$ cat src/rtl/traffic_pkg.sv
// Shared types and constants for the traffic phase controller.
// Holds the phase encoding reported on the phase output and the
// {Red, Yellow, Green} signal-head codes.
package traffic_pkg;

    typedef enum logic [2:0] {
        PH_AG      = 3'd0,
        PH_AY      = 3'd1,
        PH_BG      = 3'd2,
        PH_BY      = 3'd3,
        PH_ALL_RED = 3'd4
    } phase_e;

    localparam logic [2:0] RED    = 3'b100;
    localparam logic [2:0] YELLOW = 3'b010;
    localparam logic [2:0] GREEN  = 3'b001;

    // Road A head for a given phase.
    function automatic logic [2:0] head_a(phase_e p);
        case (p)
            PH_AG:   return GREEN;
            PH_AY:   return YELLOW;
            default: return RED;
        endcase
    endfunction

    // Road B head for a given phase.
    function automatic logic [2:0] head_b(phase_e p);
        case (p)
            PH_BG:   return GREEN;
            PH_BY:   return YELLOW;
            default: return RED;
        endcase
    endfunction

endpackage

$ cat src/rtl/traffic_ped_latch.sv
// Pedestrian request latch: a set pulse makes the request pending until
// the walk phase is granted. When set and clear coincide, clear wins
// because the walk is being granted on that same edge.
module traffic_ped_latch (
    input  logic clk,
    input  logic rstn,
    input  logic set_i,
    input  logic clear_i,
    output logic pend_o
);

    // Pending flag with clear priority over set.
    always_ff @(posedge clk or negedge rstn) begin
        if (!rstn)        pend_o <= 1'b0;
        else if (clear_i) pend_o <= 1'b0;
        else if (set_i)   pend_o <= 1'b1;
    end

endmodule

$ cat src/rtl/traffic_phase_ctrl.sv
// Two-road intersection phase scheduler.
// Sequences AG -> AY -> BG -> BY with emergency preemption into ALL_RED.
// Optional feature macro: TRAFFIC_PED_EN enables pedestrian latches,
// early green termination and the walk outputs; without it the walk
// outputs are tied low and greens always run their full duration.
module traffic_phase_ctrl #(
    parameter int unsigned GREEN_A   = 8,
    parameter int unsigned GREEN_B   = 10,
    parameter int unsigned YELLOW    = 3,
    parameter int unsigned MIN_GREEN = 4,
    parameter int unsigned CNT_W     = 4
) (
    input  logic       clk,
    input  logic       rstn,
    input  logic       ped_req_a,
    input  logic       ped_req_b,
    input  logic       emg_req,
    output logic [2:0] lightA,
    output logic [2:0] lightB,
    output logic       walk_a,
    output logic       walk_b,
    output logic       emg_ack,
    output logic [2:0] phase
);

    import traffic_pkg::*;

    localparam logic [CNT_W-1:0] GA_C  = CNT_W'(GREEN_A);
    localparam logic [CNT_W-1:0] GB_C  = CNT_W'(GREEN_B);
    localparam logic [CNT_W-1:0] Y_C   = CNT_W'(YELLOW);
    localparam logic [CNT_W-1:0] MIN_C = CNT_W'(MIN_GREEN);
    localparam logic [CNT_W-1:0] ONE   = CNT_W'(1);

    phase_e           state_q, state_d;
    logic [CNT_W-1:0] cnt_q, cnt_d;
    logic             cut_a, cut_b;   // pedestrian early termination of A/B green

`ifdef TRAFFIC_PED_EN
    logic pend_a, pend_b;
    logic clr_a, clr_b;

    // A pending request is served when its walk phase is entered.
    assign clr_a = (state_d == PH_BG) && (state_q != PH_BG);
    assign clr_b = (state_d == PH_AG) && (state_q != PH_AG);

    traffic_ped_latch u_ped_a (
        .clk     (clk),
        .rstn    (rstn),
        .set_i   (ped_req_a),
        .clear_i (clr_a),
        .pend_o  (pend_a)
    );

    traffic_ped_latch u_ped_b (
        .clk     (clk),
        .rstn    (rstn),
        .set_i   (ped_req_b),
        .clear_i (clr_b),
        .pend_o  (pend_b)
    );

    // The latch is registered, so a request affects the green one edge later.
    assign cut_a = pend_a && (cnt_q >= MIN_C);
    assign cut_b = pend_b && (cnt_q >= MIN_C);

    // Walk signals follow the next phase so they switch with the heads.
    always_ff @(posedge clk or negedge rstn) begin
        if (!rstn) begin
            walk_a <= 1'b0;
            walk_b <= 1'b1;
        end else begin
            walk_a <= (state_d == PH_BG);
            walk_b <= (state_d == PH_AG);
        end
    end
`else
    logic unused_ped;

    assign unused_ped = ped_req_a ^ ped_req_b;
    assign cut_a      = 1'b0;
    assign cut_b      = 1'b0;
    assign walk_a     = 1'b0;
    assign walk_b     = 1'b0;
`endif

    // Next-phase decode: emergency, then pedestrian cut, then timer.
    always_comb begin
        // NOTE: defaulting state_d first keeps every path assigned, so no latch is inferred.
        state_d = state_q;
        case (state_q)
            PH_AG:      if (emg_req || cut_a || cnt_q == GA_C) state_d = PH_AY;
            PH_AY:      if (cnt_q == Y_C) state_d = emg_req ? PH_ALL_RED : PH_BG;
            PH_BG:      if (emg_req || cut_b || cnt_q == GB_C) state_d = PH_BY;
            PH_BY:      if (cnt_q == Y_C) state_d = emg_req ? PH_ALL_RED : PH_AG;
            PH_ALL_RED: if (!emg_req) state_d = PH_AG;
            default:    state_d = PH_AG;
        endcase
    end

    // Counter restarts at 1 on phase entry; saturates during a long ALL_RED.
    always_comb begin
        if (state_d != state_q) cnt_d = ONE;
        else if (cnt_q != '1)   cnt_d = cnt_q + ONE;
        else                    cnt_d = cnt_q;
    end

    // State, counter and head outputs all load from the next-phase decode.
    always_ff @(posedge clk or negedge rstn) begin
        // NOTE: non-blocking assignments keep every register sampling pre-edge values.
        if (!rstn) begin
            state_q <= PH_AG;
            cnt_q   <= ONE;
            lightA  <= head_a(PH_AG);
            lightB  <= head_b(PH_AG);
            emg_ack <= 1'b0;
        end else begin
            state_q <= state_d;
            cnt_q   <= cnt_d;
            lightA  <= head_a(state_d);
            lightB  <= head_b(state_d);
            emg_ack <= (state_d == PH_ALL_RED);
        end
    end

    assign phase = state_q;

endmodule

$ cat config.mk
export PLATFORM = ihp-sg13g2
export DESIGN_NAME = traffic_phase_ctrl
export DESIGN_NICKNAME = d
export VERILOG_FILES = /design/src/rtl/traffic_pkg.sv /design/src/rtl/traffic_ped_latch.sv /design/src/rtl/traffic_phase_ctrl.sv
export SDC_FILE = /design/constraint.sdc
export NUM_CORES = 1
export LEC_CHECK = 0
export CAP_MARGIN = 10
export CORE_AREA = 24 24 87 90
export DETAILED_ROUTE_END_ITERATION = 16
export DIE_AREA = 0 0 111 114
export DONT_BUFFER_PORTS = 1
export GPL_ROUTABILITY_DRIVEN = 1
export SYNTH_ARGS = -nofsm -noshare
export SYNTH_HDL_FRONTEND = slang
export SYNTH_SLANG_ARGS = --single-unit
$ cat constraint.sdc
create_clock -name clk -period 0.94 [get_ports clk]
set_input_delay 0.094 -clock clk [delete_from_list [all_inputs] [get_ports clk]]
set_output_delay 0.094 -clock clk [all_outputs]
set_load 0.02 [all_outputs]
Word-level counts from Yosys, hierarchy flattened
Index checks and enable logic that the tools add are counted.
- bits in registers: 14
- output and inout port bits: 12
- bits of input ports: 5
- word-level logic and storage cells: 36
- add/subtract/negate cells: 1
- reduce and logical (&&, ||, !) cells: 5
- equal/unequal tests: 13
- multiplexer cells: 12
- operators with widths (kind ; number):
    $mux 3 ; 7
    $pmux 3 s5 ; 1
    $eq 3x2->1 const B ; 4
    $pmux 3 s2 ; 2
    $eq 4x4->1 const B ; 2
    $mux 4 ; 2
    $eq 3x1->1 const B ; 2
    $eq 3x3->1 const B ; 2
    $logic_not 3->1 ; 2
    $add 4x1->4 const B ; 1
    $eq 4x2->1 const B ; 1
    $ne 4x4->1 const B ; 1
    $ne 3x3->1 ; 1
    $logic_or 1x1->1 ; 2
    $reduce_bool 2->1 ; 1

Longest topological paths before layout
Gate-level depths: netlist of run 1.
- depth in word-level cells: 6
- gate-level depth with buffers: 5
- mapped depth without buffers: 4

Worst setup path after synthesis of run 1
OpenSTA, ideal clock, no wires.
- path kind: register to register
- start point: reg cnt_q[1]
- end point: reg lightB[0]
- path buffers: 0
- setup slack: 5 ps
- cell stages (with the launch flop): 5
- data arrival time: 801 ps
- required time: 806 ps
- library setup time: 134 ps
- clock period less this slack: 935 ps
- cell sequence: dfrbpq_1 nor2b_2 nand3_1 mux2_1 nor4_2
- word-level cells in the longest chain between the ends: 6
- elaborated cells on any way between the ends: 13
- those cells by class: eq/ne: 5; mux: 6; reduce/logical: 2
- RTL lines (item ; RTL line ; RTL):
    start: declaration ; traffic_phase_ctrl.sv:35 ; logic [CNT_W-1:0] cnt_q, cnt_d;
    start signal: assignment ; traffic_phase_ctrl.sv:118 ; cnt_q <= cnt_d;
    $eq 4x4->1, on equally long branches ; traffic_phase_ctrl.sv:93, traffic_phase_ctrl.sv:91 ;
    $logic_or 1x1->1, on equally long branches ; traffic_phase_ctrl.sv:93, traffic_phase_ctrl.sv:91 ;
    $mux 3, on equally long branches ; traffic_phase_ctrl.sv:93, traffic_phase_ctrl.sv:91 ;
    $pmux 3 s5 (*) ; traffic_phase_ctrl.sv:90 ; case (state_q)
    $eq 3x2->1 ; traffic_pkg.sv:29 ; case (p)
    $pmux 3 s2 (*) ; traffic_pkg.sv:29 ;
    end signal: assignment ; traffic_phase_ctrl.sv:114 ; lightB <= head_b(PH_AG);
    end signal: assignment ; traffic_phase_ctrl.sv:120 ; lightB <= head_b(state_d);
    end: declaration ; traffic_phase_ctrl.sv:19 ; output logic [2:0] lightB,
Mark *: on every way between the ends. The rest lies on a longest branch, timed or not.
A chain may end at the register's enable or synchronous reset.

Final worst setup path of run 1
- start point: reg cnt_q[1]
- end point: reg lightA[1]
- word-level cells in the longest chain between the ends: 6
- elaborated cells on any way between the ends: 13
- those cells by class: eq/ne: 4; mux: 6; reduce/logical: 3
- RTL lines (item ; RTL line ; RTL):
    $eq 4x4->1, on equally long branches ; traffic_phase_ctrl.sv:93, traffic_phase_ctrl.sv:91 ;
    $logic_or 1x1->1, on equally long branches ; traffic_phase_ctrl.sv:93, traffic_phase_ctrl.sv:91 ;
    $mux 3, on equally long branches ; traffic_phase_ctrl.sv:93, traffic_phase_ctrl.sv:91 ;
    $pmux 3 s5 (*) ; traffic_phase_ctrl.sv:90 ;
    net state_d[0] ; traffic_phase_ctrl.sv:34 ; phase_e state_q, state_d;
    $eq 3x1->1 / $logic_not 3->1 (equally long branches) ; traffic_pkg.sv:20 ; case (p)
    $pmux 3 s2 (*) ; traffic_pkg.sv:20 ;
    end signal: assignment ; traffic_phase_ctrl.sv:113 ; lightA <= head_a(PH_AG);
    end signal: assignment ; traffic_phase_ctrl.sv:119 ; lightA <= head_a(state_d);
    end: declaration ; traffic_phase_ctrl.sv:18 ; output logic [2:0] lightA,
The timed path passes the listed nets; every way through them passes the cells marked *.

==> results of run 1 <==
metal layers:
layer | track usage | part of all wire
Metal2 | 0.0509 | 0.51
Metal3 | 0.0375 | 0.47
Metal4 | 0 | 0.014
Metal5 | 0 | 0.0020
cells by family after synthesis:
kind of cell,share of synthesized area
flip-flops,0.555
multiplexers,0.0158
AO/OA/AOI/OAI,0.0853
buffers and inverters,0.0442
XOR/XNOR,0.0126
other,0.00632
AND/OR/NAND/NOR,0.281
power breakdown:
group | total (uW) | internal, uW | switching (uW)
Clock | 180 | 67.4 | 112
Sequential | 1200 | 1060 | 136
Combinational | 696 | 331 | 365
final cells by class:
class                           count  area [um2]
Fill cell                         246        2460
Sequential cell                    13         639
Multi-Input combinational cell     45         461
Timing Repair Buffer               18         172
Clock buffer                        3        27.2
Inverter                            4        21.8
Tie cell                            2        14.5
Clock inverter                      1        5.44
worst register-to-register path, stage by stage (launching register included):
cell,delay (ps)
dfrbpq_2,230
nor2b_2,130
nand3_1,120
buf_2,130
buf_1,70
and3_1,80
nor2b_1,70
metrics by stage:
step / TNS (ps) / cell area, um2
floorplan: 0 / 1160
global placement: -11.5 / 1180
detailed placement: -52.4 / 1180
CTS: 0 / 1240
global route: -317 / 1340
finish: -12.3 / 1340
flip-flops by register name (all words and copies together), names as in the netlist:
signal,flops
cnt_q,4
lightA,3
lightB,3
phase,2
emg_ack,1
worst paths after layout:
kind,end,slack [ps],start,cells after the start
max,lightA[1]$_DFF_PN0_,-8,cnt_q[1]$_DFFE_PN0P_,6
min,phase[1]$_DFF_PN0_,60,emg_req,2
max reg2reg,lightA[1]$_DFF_PN0_,-8,cnt_q[1]$_DFFE_PN0P_,6
min reg2reg,cnt_q[0]$_DFFE_PN1P_,340,cnt_q[0]$_DFFE_PN1P_,1
max in group asynchronous,phase[1]$_DFF_PN0_,300,rstn,1
min in group asynchronous,lightB[0]$_DFF_PN0_,460,rstn,1
Yosys cell counts (all sizes together):
cell type  instances
nor2               5
o21ai              6
and2               3
nand2              4
and4               1
dfrbpq            13
a21o               2
xor2               1
nor4               1
inv                4
mux2               1
nor2b              4
nand2b             3
buf                4
nand3              2
and3               3
a21oi              2
nor3               4
nand3b             2
tielo              1
or2                1
timing repair:
action,in CTS,in global routing
gates resized for setup,2,4
pin swaps,0,4
endpoints found under the setup margin,7,10
hold buffers,1,3
endpoints found under the hold margin,1,5
setup buffers,0,6
==> impl_results.md, run 1 <==
- Status: complete, but fails checks
- Failing checks: max-fanout violations, negative setup slack
- GR Overflow Total: 0
- Crit-path cells: nor2b_2 > nand3_1 > buf_2 > buf_1 > and3_1 > nor2b_1
- Total Nets Final: about 90
- Fin. Hold Viols: 0
- Slew Limit Fails: 0
- Antenna Nets Post-Route: 0
- CP Launch Type: register
- Post-Syn Instances: 67
- Initial Util: 0.302
- Pwr dens: 1550 mW/mm2
- Vias per cell: 5.85
- Post-DR wirelength/cell: around 23 um
- I/O Buffers: 0
- Commonest non-fill, non-tap cell in the layout: dfrbpq_1
- Wire length on Metal4: 29 um
- Area Growth Syn to Fin: 16.7%
- Worst EP required: 1000 ps
- Detailed Route WL: ~2 mm
- DIE AREA: about 0.013 mm2
- CTS buffer count: 3
- Die Wd: roughly 110 um
- Crit-path max cell delay: around 230 ps
- Slowest cell on the critical path: dfrbpq_2
- Sequential share of the synthesized area: 0.555
- Clock buffer depth: 2
- Crit end category: register
- WL Metal3: ~960 um
- Slew HR: 0.894
- Length of routed wiring on Metal2: 1.03 mm
- Tmin final: about 950 ps
- Std cell rows: 16
- Static Leak: 0.160 uW
- Worst skew pair latency: roughly 170 ps
- Fin util: 0.353
- Final Skew: 1.77 ps
- Flops & latches, synth: 13
- CP arrival: approximately 1000 ps
- TritonCTS clock tree: built
- Pin count of the biggest net entering global routing: 14
- Vias: 503
- DP Wirelength: 1.36 mm
- Dominant cell type by area after synthesis: dfrbpq_1
- Netlist Area Pre-Place: 0.00115 mm2
- Clk root buf: buf_2
- 1st-iter DRT viols: 38
- # Taps: 0
- Power, Total: roughly 2100 uW
- Measured slew at the worst slew-check pin: between 200 and 300 ps
- Fmax: around 1100 MHz
- Initial antenna violation count: 0
- RSZ-0062 raised after global routing: true
- Pins over their fanout limit: 1
- First-pass GRT wire length: approximately 2.9 mm
- Core ar.: between 0.003 and 0.004 mm2
- Setup ws final: -8.32 ps
- Largest delay contributor family on the critical path: simple AND/OR/NAND/NOR gates
- Max FO, Critical Path: 6
- YS warnings: 1
- Ranking of synthesized cells by area: dfrbpq_1, o21ai_1, and3_1, nor2_1, nor3_1
- Clk sinks: 13
- Peak supply drop: approximately 0.0029 V
- Final period util: 1.01
- Non-Filler Instances: 86
- WS Path Type: reg2reg
- Layout cell share with drive strength beyond 1: 0.128
- Max Cap Viol: 0
- Dpl cells: approximately 70
- Inserted Diodes: 0
- HP Class: in2reg
- Top cell type's share of synthesized area: 0.555
- H-tree lvl count: 1
- Chip Height: between 100 and 150 um
- Most frequent cells in the layout: dfrbpq_1, buf_1, o21ai_1, buf_2
- Dpl ws: -22.0 ps
- GPL Wtd Cong: a little over 0.5
- Synth Area per Inst: between 15 and 20 um2
- GRT Total Usage: 0.0217
- Vias in the first global route: 470
- CTS clk-pin slew, worst paths: 70 ps
- Cell variety after synth: 22
- I/O pins: 17
- # DRC: 0
- Min Hold Slack: just over 60 ps
- Final setup violation count: 2
- Buf/Inv on CP: 2
- First-pass iteration count of the detailed router: 4
No activity file was read; power rests on OpenSTA's default activity.
==> run 2, diff against run 1 <==
RECOVER_POWER = 50   (was not set)
TNS_END_PERCENT = 5   (was not set)
==> run 2 against run 1 <==
  * The run still ends with max-fanout violations, negative setup slack unresolved
  * Global-route usage is the same
  * Setup slack gained 4.2 ps
  * Design area is the same
  * Combinational power is essentially flat
  * Critical path depth is the same
  * Clock power is essentially flat
  * Sequential share of layout area is the same
  * Via count shrank 0.99%
  * Core utilization is the same
  * Count of clock-buffer cells in the layout is the same
  * Fmax grew 0.45%
  * Sequential power is essentially flat
  * Largest cell class unchanged
==> impl_results.md, run 2 (synthesized netlist as in run 1, its figures left out) <==
- I/O pins: 17 (unchanged)
- Total Nets Final: 92 (unchanged)
- Detailed Route WL: 2.02 mm (-0.25%)
- Layout cell share with drive strength beyond 1: 0.128 (unchanged)
- Dpl cell area: 0.00118 mm2 (unchanged)
- First-pass GRT wire length: 2.94 mm (unchanged)
- Slew Limit Fails: 0 (unchanged)
- Dpl ws: -22.0 ps (unchanged)
- Final Skew: 0.659 ps (-1.11 ps)
- Biggest regs: cnt_q x4, lightA x3, lightB x3
- Slowest cell on the critical path: dfrbpq_2
- GR Overflow Total: 0 (unchanged)
- Pin count of the biggest net entering global routing: 14 (unchanged)
- Worst skew pair latency: 170 ps (about the same)
- Failing checks: max-fanout violations, negative setup slack
- # fillers: 246 (unchanged)
- I/O Buffers: 0 (unchanged)
- Largest register FFs: 4 (unchanged)
- CP Launch Type: register
- Commonest non-fill, non-tap cell in the layout: dfrbpq_1
- Die Wd: 111 um (unchanged)
- Largest Register: cnt_q
- Max FO, Critical Path: 6 (unchanged)
- CP arrival: 1010 ps (about the same)
- Worst EP required: 1000 ps (about the same)
- TritonCTS clock tree: built
- Peak supply drop: 0.00289 V (-0.21%)
- Vias per cell: 5.79 (-0.99%)
- Fin. Hold Viols: 0 (unchanged)
- Vias: 498 (-0.99%)
- Area Growth Syn to Fin: 16.7% (unchanged)
- Slew HR: 0.894 (about the same)
- Cell area after layout: 0.00134 mm2 (unchanged)
- Max Cap Viol: 0 (unchanged)
- Measured slew at the worst slew-check pin: 265 ps (+0.0849 ps)
- First-pass iteration count of the detailed router: 4 (unchanged)
- Clock buffer depth: 2 (unchanged)
- Static Leak: 0.160 uW (about the same)
- GRT Total Usage: 0.0217 (unchanged)
- Clk root buf: buf_2
- CTS clk-pin slew, worst paths: 70 ps (about the same)
- RSZ-0062 raised after global routing: true
- Status: complete, but fails checks
- H-tree lvl count: 1 (unchanged)
- # DRC: 0 (unchanged)
- Clk sinks: 13 (unchanged)
- Initial Util: 0.302 (unchanged)
- Chip Height: 114 um (unchanged)
- Storage cell area: 639 um2 (unchanged)
- HP Class: in2reg
- Fin util: 0.353 (unchanged)
- Fmax: 1060 MHz (+0.45%)
- R2R depth: 6 (unchanged)
- Vias in the first global route: 470 (unchanged)
- Crit end category: register
- Antenna Nets Post-Route: 0 (unchanged)
- 1st-iter DRT viols: 37 (-2.6%)
- Pins over their fanout limit: 1 (unchanged)
- Crit-path max cell delay: 230 ps (about the same)
- Initial antenna violation count: 0 (unchanged)
- Core ar.: 0.00380 mm2 (unchanged)
- Most frequent cells in the layout: dfrbpq_1, buf_1, o21ai_1, buf_2
- Crit-path cells: nor2b_2 > nand3_1 > buf_2 > buf_1 > and3_1 > nor2b_1
- GPL Wtd Cong: 0.509 (unchanged)
- Inserted Diodes: 0 (unchanged)
- Final period util: 1.00 (-0.00450)
- Pwr dens: 1550 mW/mm2 (-0.12%)
- DIE AREA: 0.0127 mm2 (unchanged)
- WS Path Type: reg2reg
- DP Wirelength: 1.36 mm (unchanged)
- Post-DR wirelength/cell: 23.4 um (-0.25%)
- # Taps: 0 (unchanged)
- Setup ws final: -4.09 ps (+4.23 ps)
- Area of the multi-input gates: 461 um2 (unchanged)
- Std cell rows: 16 (unchanged)
- CTS buffer count: 3 (unchanged)
- Tmin final: 944 ps (-4.23 ps)
- Final setup violation count: 1 (-1)
- Worst hold stages: 2 (unchanged)
run 2: cell counts in the layout (fill, tap and decap cells not counted):
No cell type changed its count.
run 2: final timing paths:
| kind | endpoint | slack [ps] | start |
|---|---|---|---|
| setup / recovery | lightA[1]$_DFF_PN0_ | -4 | cnt_q[1]$_DFFE_PN0P_ |
| hold / removal | phase[1]$_DFF_PN0_ | 60 | emg_req |
| setup reg to reg | lightA[1]$_DFF_PN0_ | -4 | cnt_q[1]$_DFFE_PN0P_ |
| hold reg to reg | cnt_q[0]$_DFFE_PN1P_ | 340 | cnt_q[0]$_DFFE_PN1P_ |
| max in group asynchronous | phase[1]$_DFF_PN0_ | 300 | rstn |
| min in group asynchronous | lightB[0]$_DFF_PN0_ | 470 | rstn |
run 2: final cells by class:
cell class,instances,share of cell area
flip-flops and latches,13,0.476
multi-input cells,45,0.344
repair buffers,18,0.129
clock buffers,3,0.0203
inverters,4,0.0162
tie cells,2,0.0108
clock inverters,1,0.00406
run 2: worst max-delay path, delay by kind of cell (launching register included):
kind | cells | cell delay (ps)
buffers and inverters | 2 | 200
flip-flops | 1 | 230
AND/OR/NAND/NOR | 4 | 400
run 2: where the power goes:
part	internal (uW)	total, uW	switching, uW
Combinational	331	695	365
Sequential	1060	1200	135
Clock	67.4	179	111
run 2: per-layer routing:
metal   wire (um)  vias to the layer above  global-route usage
Metal5          0                        -                   0
Metal1          -                      268                   -
Metal2       1040                      228              0.0509
Metal4         10                        0                   0
Metal3        969                        2              0.0375
run 2: through the flow:
stage	power [uW]	cells	TNS (ps)	hold slack (ps)
detailed placement	1820	72	-52.4	162
floorplan	1660	68	0	153
CTS	2000	77	0	0.0644
finish	2070	86	-4.09	62.5
global route	2210	86	-321	61.4
global placement	1810	72	-11.5	164
run 2: repair_timing:
action,CTS,global route
gates cloned,0,0
setup endpoints to repair,7,10
hold buffers,1,3
hold endpoints to repair,1,5
pin swaps,0,3
gates resized for setup,2,4
setup buffers,0,6
==> run 3, diff against run 2 <==
CELL_PAD_IN_SITES_DETAIL_PLACEMENT = 1   (was not set)
CELL_PAD_IN_SITES_GLOBAL_PLACEMENT = 1   (was not set)
PLACE_DENSITY_LB_ADDON = 0.1   (was not set)
==> run 3 against run 2 <==
  * The flow now finishes without violations
  * Cell count decreased by 1.2%
  * Via count stayed put
  * First-iteration DRC count shrank 2.7%
  * Core utilization down 0.14 points
  * Non-clock buffer count down 1
  * Count of clock-buffer cells in the layout did not move
  * Sequential share of layout area up 0.74 points
  * Register-to-register slack better by 60 ps
  * Routed wire length is 6.6% higher
  * Critical endpoint is now lightB[2]$_DFF_PN1_
==> impl_results.md, run 3 (synthesized netlist as in run 1, its figures left out) <==
- HP Class: in2reg
- Worst hold path startpoint: emg_req
- Dpl ws: 20.3 ps (+42.4 ps)
- First-pass iteration count of the detailed router: 4 (unchanged)
- CP arrival: 940 ps (-70 ps)
- Final Skew: 3.09 ps (+2.43 ps)
- I/O pins: 17 (unchanged)
- CP startpoint: cnt_q[1]$_DFFE_PN0P_
- Initial Util: 0.302 (unchanged)
- Slew HR: 0.920 (+0.0258)
- Clk sinks: 13 (unchanged)
- Setup ws final: 60.0 ps (+64.1 ps)
- Std cell rows: 16 (unchanged)
- Status: finished, final reports clean
- Largest Register: cnt_q
- DP Wirelength: 1.50 mm (+10%)
- Vias: 498 (unchanged)
- # Taps: 0 (unchanged)
- Die Wd: 111 um (unchanged)
- RSZ-0062 raised after global routing: true
- CP Launch Type: register
- WS Path Type: reg2reg
- Pin count of the biggest net entering global routing: 14 (unchanged)
- Final period util: 0.936 (-0.0682)
- Core ar.: 0.00380 mm2 (unchanged)
- Area Growth Syn to Fin: 16.3%
- Slowest cell on the critical path: dfrbpq_2
- DIE AREA: 0.0127 mm2 (unchanged)
- Layout cell share with drive strength beyond 1: 0.153 (+0.0250)
- 1st-iter DRT viols: 36 (-2.7%)
- Most frequent cells in the layout: buf_1, dfrbpq_1, o21ai_1
- Max Cap Viol: 0 (unchanged)
- Chip Height: 114 um (unchanged)
- R2r startpoint: cnt_q[1]$_DFFE_PN0P_
- Max FO, Critical Path: 6 (unchanged)
- GPL Wtd Cong: 0.497 (-2.4%)
- Largest register FFs: 4 (unchanged)
- TritonCTS clock tree: built
- Post-DR wirelength/cell: 25.3 um (+7.9%)
- Initial antenna violation count: 0 (unchanged)
- Fin util: 0.351 (-0.00143)
- CTS clk-pin slew, worst paths: 80 ps (about the same)
- Biggest regs: cnt_q x4, lightA x3, lightB x3
- Buf/Inv on CP: 1 (-1)
- Pins over their fanout limit: 0 (-1)
- Clock buffer depth: 2 (unchanged)
- Crit-path max cell delay: 210 ps (-20 ps)
- Crit-path cells: nor2b_2 > nand3_1 > buf_2 > nor3_1 > a21o_1
- Worst EP required: 1000 ps (about the same)
- Fmax: 1140 MHz (+7.3%)
- Inserted Diodes: 0 (unchanged)
- Slew Limit Fails: 0 (unchanged)
- GRT Total Usage: 0.0243 (+0.00263)
- # fillers: 280 (+14%)
- Commonest non-fill, non-tap cell in the layout: buf_1
- # DRC: 0 (unchanged)
- Worst skew pair latency: 170 ps (about the same)
- CTS buffer count: 3 (unchanged)
- Tmin final: 880 ps (-64.1 ps)
- I/O Buffers: 0 (unchanged)
- Total Nets Final: 91 (-1.1%)
- Vias per cell: 5.86 (+1.2%)
- Setup TNS: 0 ps (+4.09 ps)
- Antenna Nets Post-Route: 0 (unchanged)
- Final setup violation count: 0 (-1)
- Crit end category: register
- Pwr dens: 1550 mW/mm2 (about the same)
- Clk root buf: buf_2
- Measured slew at the worst slew-check pin: 200 ps (-64.8 ps)
- Static Leak: 0.151 uW (-5.7%)
- Largest delay contributor family on the critical path: simple AND/OR/NAND/NOR gates
- GR Overflow Total: 0 (unchanged)
- First-pass GRT wire length: 3.28 mm (+12%)
- Vias in the first global route: 518 (+10%)
- Fin. Hold Viols: 0 (unchanged)
- Detailed Route WL: 2.15 mm (+6.6%)
- H-tree lvl count: 1 (unchanged)
- Peak supply drop: 0.00519 V (+79%)
==> run 3: per-stage QoR <==
stage | cell area, um2 | total power, uW | hold slack [ps] | std cells
global route | 1340 | 2210 | 33.2 | 85
finish | 1340 | 2070 | 52.9 | 85
detailed placement | 1210 | 1850 | 165 | 75
CTS | 1260 | 2030 | 6.13 | 80
global placement | 1210 | 1850 | 165 | 75
floorplan | 1160 | 1660 | 153 | 68
==> run 3: per-layer routing <==
metal	vias to the layer above	global-route usage	wire length, um
Metal5	-	0	0
Metal4	0	0	0
Metal3	0	0.0429	1020
Metal2	233	0.0559	1120
Metal1	265	-	-
==> run 3: report_power, final <==
| group | internal [uW] | total (uW) | switching (uW) |
|---|---|---|---|
| logic | 320 | 668 | 348 |
| clock network | 67.5 | 182 | 115 |
| registers | 1080 | 1220 | 140 |
| total | 1460 | 2070 | 603 |
==> run 3: worst paths after layout <==
| check | cells past startpoint | slack, ps | end |
|---|---|---|---|
| worst max-delay path | 5 | 60 | lightB[2]$_DFF_PN1_ |
| worst min-delay path | 2 | 50 | lightB[2]$_DFF_PN1_ |
| worst max register to register | 5 | 60 | lightB[2]$_DFF_PN1_ |
| worst min register to register | 2 | 360 | cnt_q[0]$_DFFE_PN1P_ |
| max in group asynchronous | 1 | 370 | lightA[1]$_DFF_PN0_ |
| min in group asynchronous | 1 | 420 | cnt_q[3]$_DFFE_PN0P_ |
==> run 3: repair_timing <==
item,CTS,global route
endpoints found under the hold margin,2,7
setup buffers,0,2
endpoints found under the setup margin,3,10
resized for setup,1,6
pin swaps,0,4
hold buffers,1,3
==> run 3: cell type report <==
| class | instances | area [um2] | area share |
|---|---|---|---|
| clock buffer | 3 | 27.2 | 0.0204 |
| clock inverter | 1 | 5.44 | 0.00408 |
| inverter | 4 | 21.8 | 0.0163 |
| multi-input combinational | 45 | 457 | 0.342 |
| sequential | 13 | 646 | 0.484 |
| tie | 2 | 14.5 | 0.0109 |
| timing repair buffer | 17 | 163 | 0.122 |
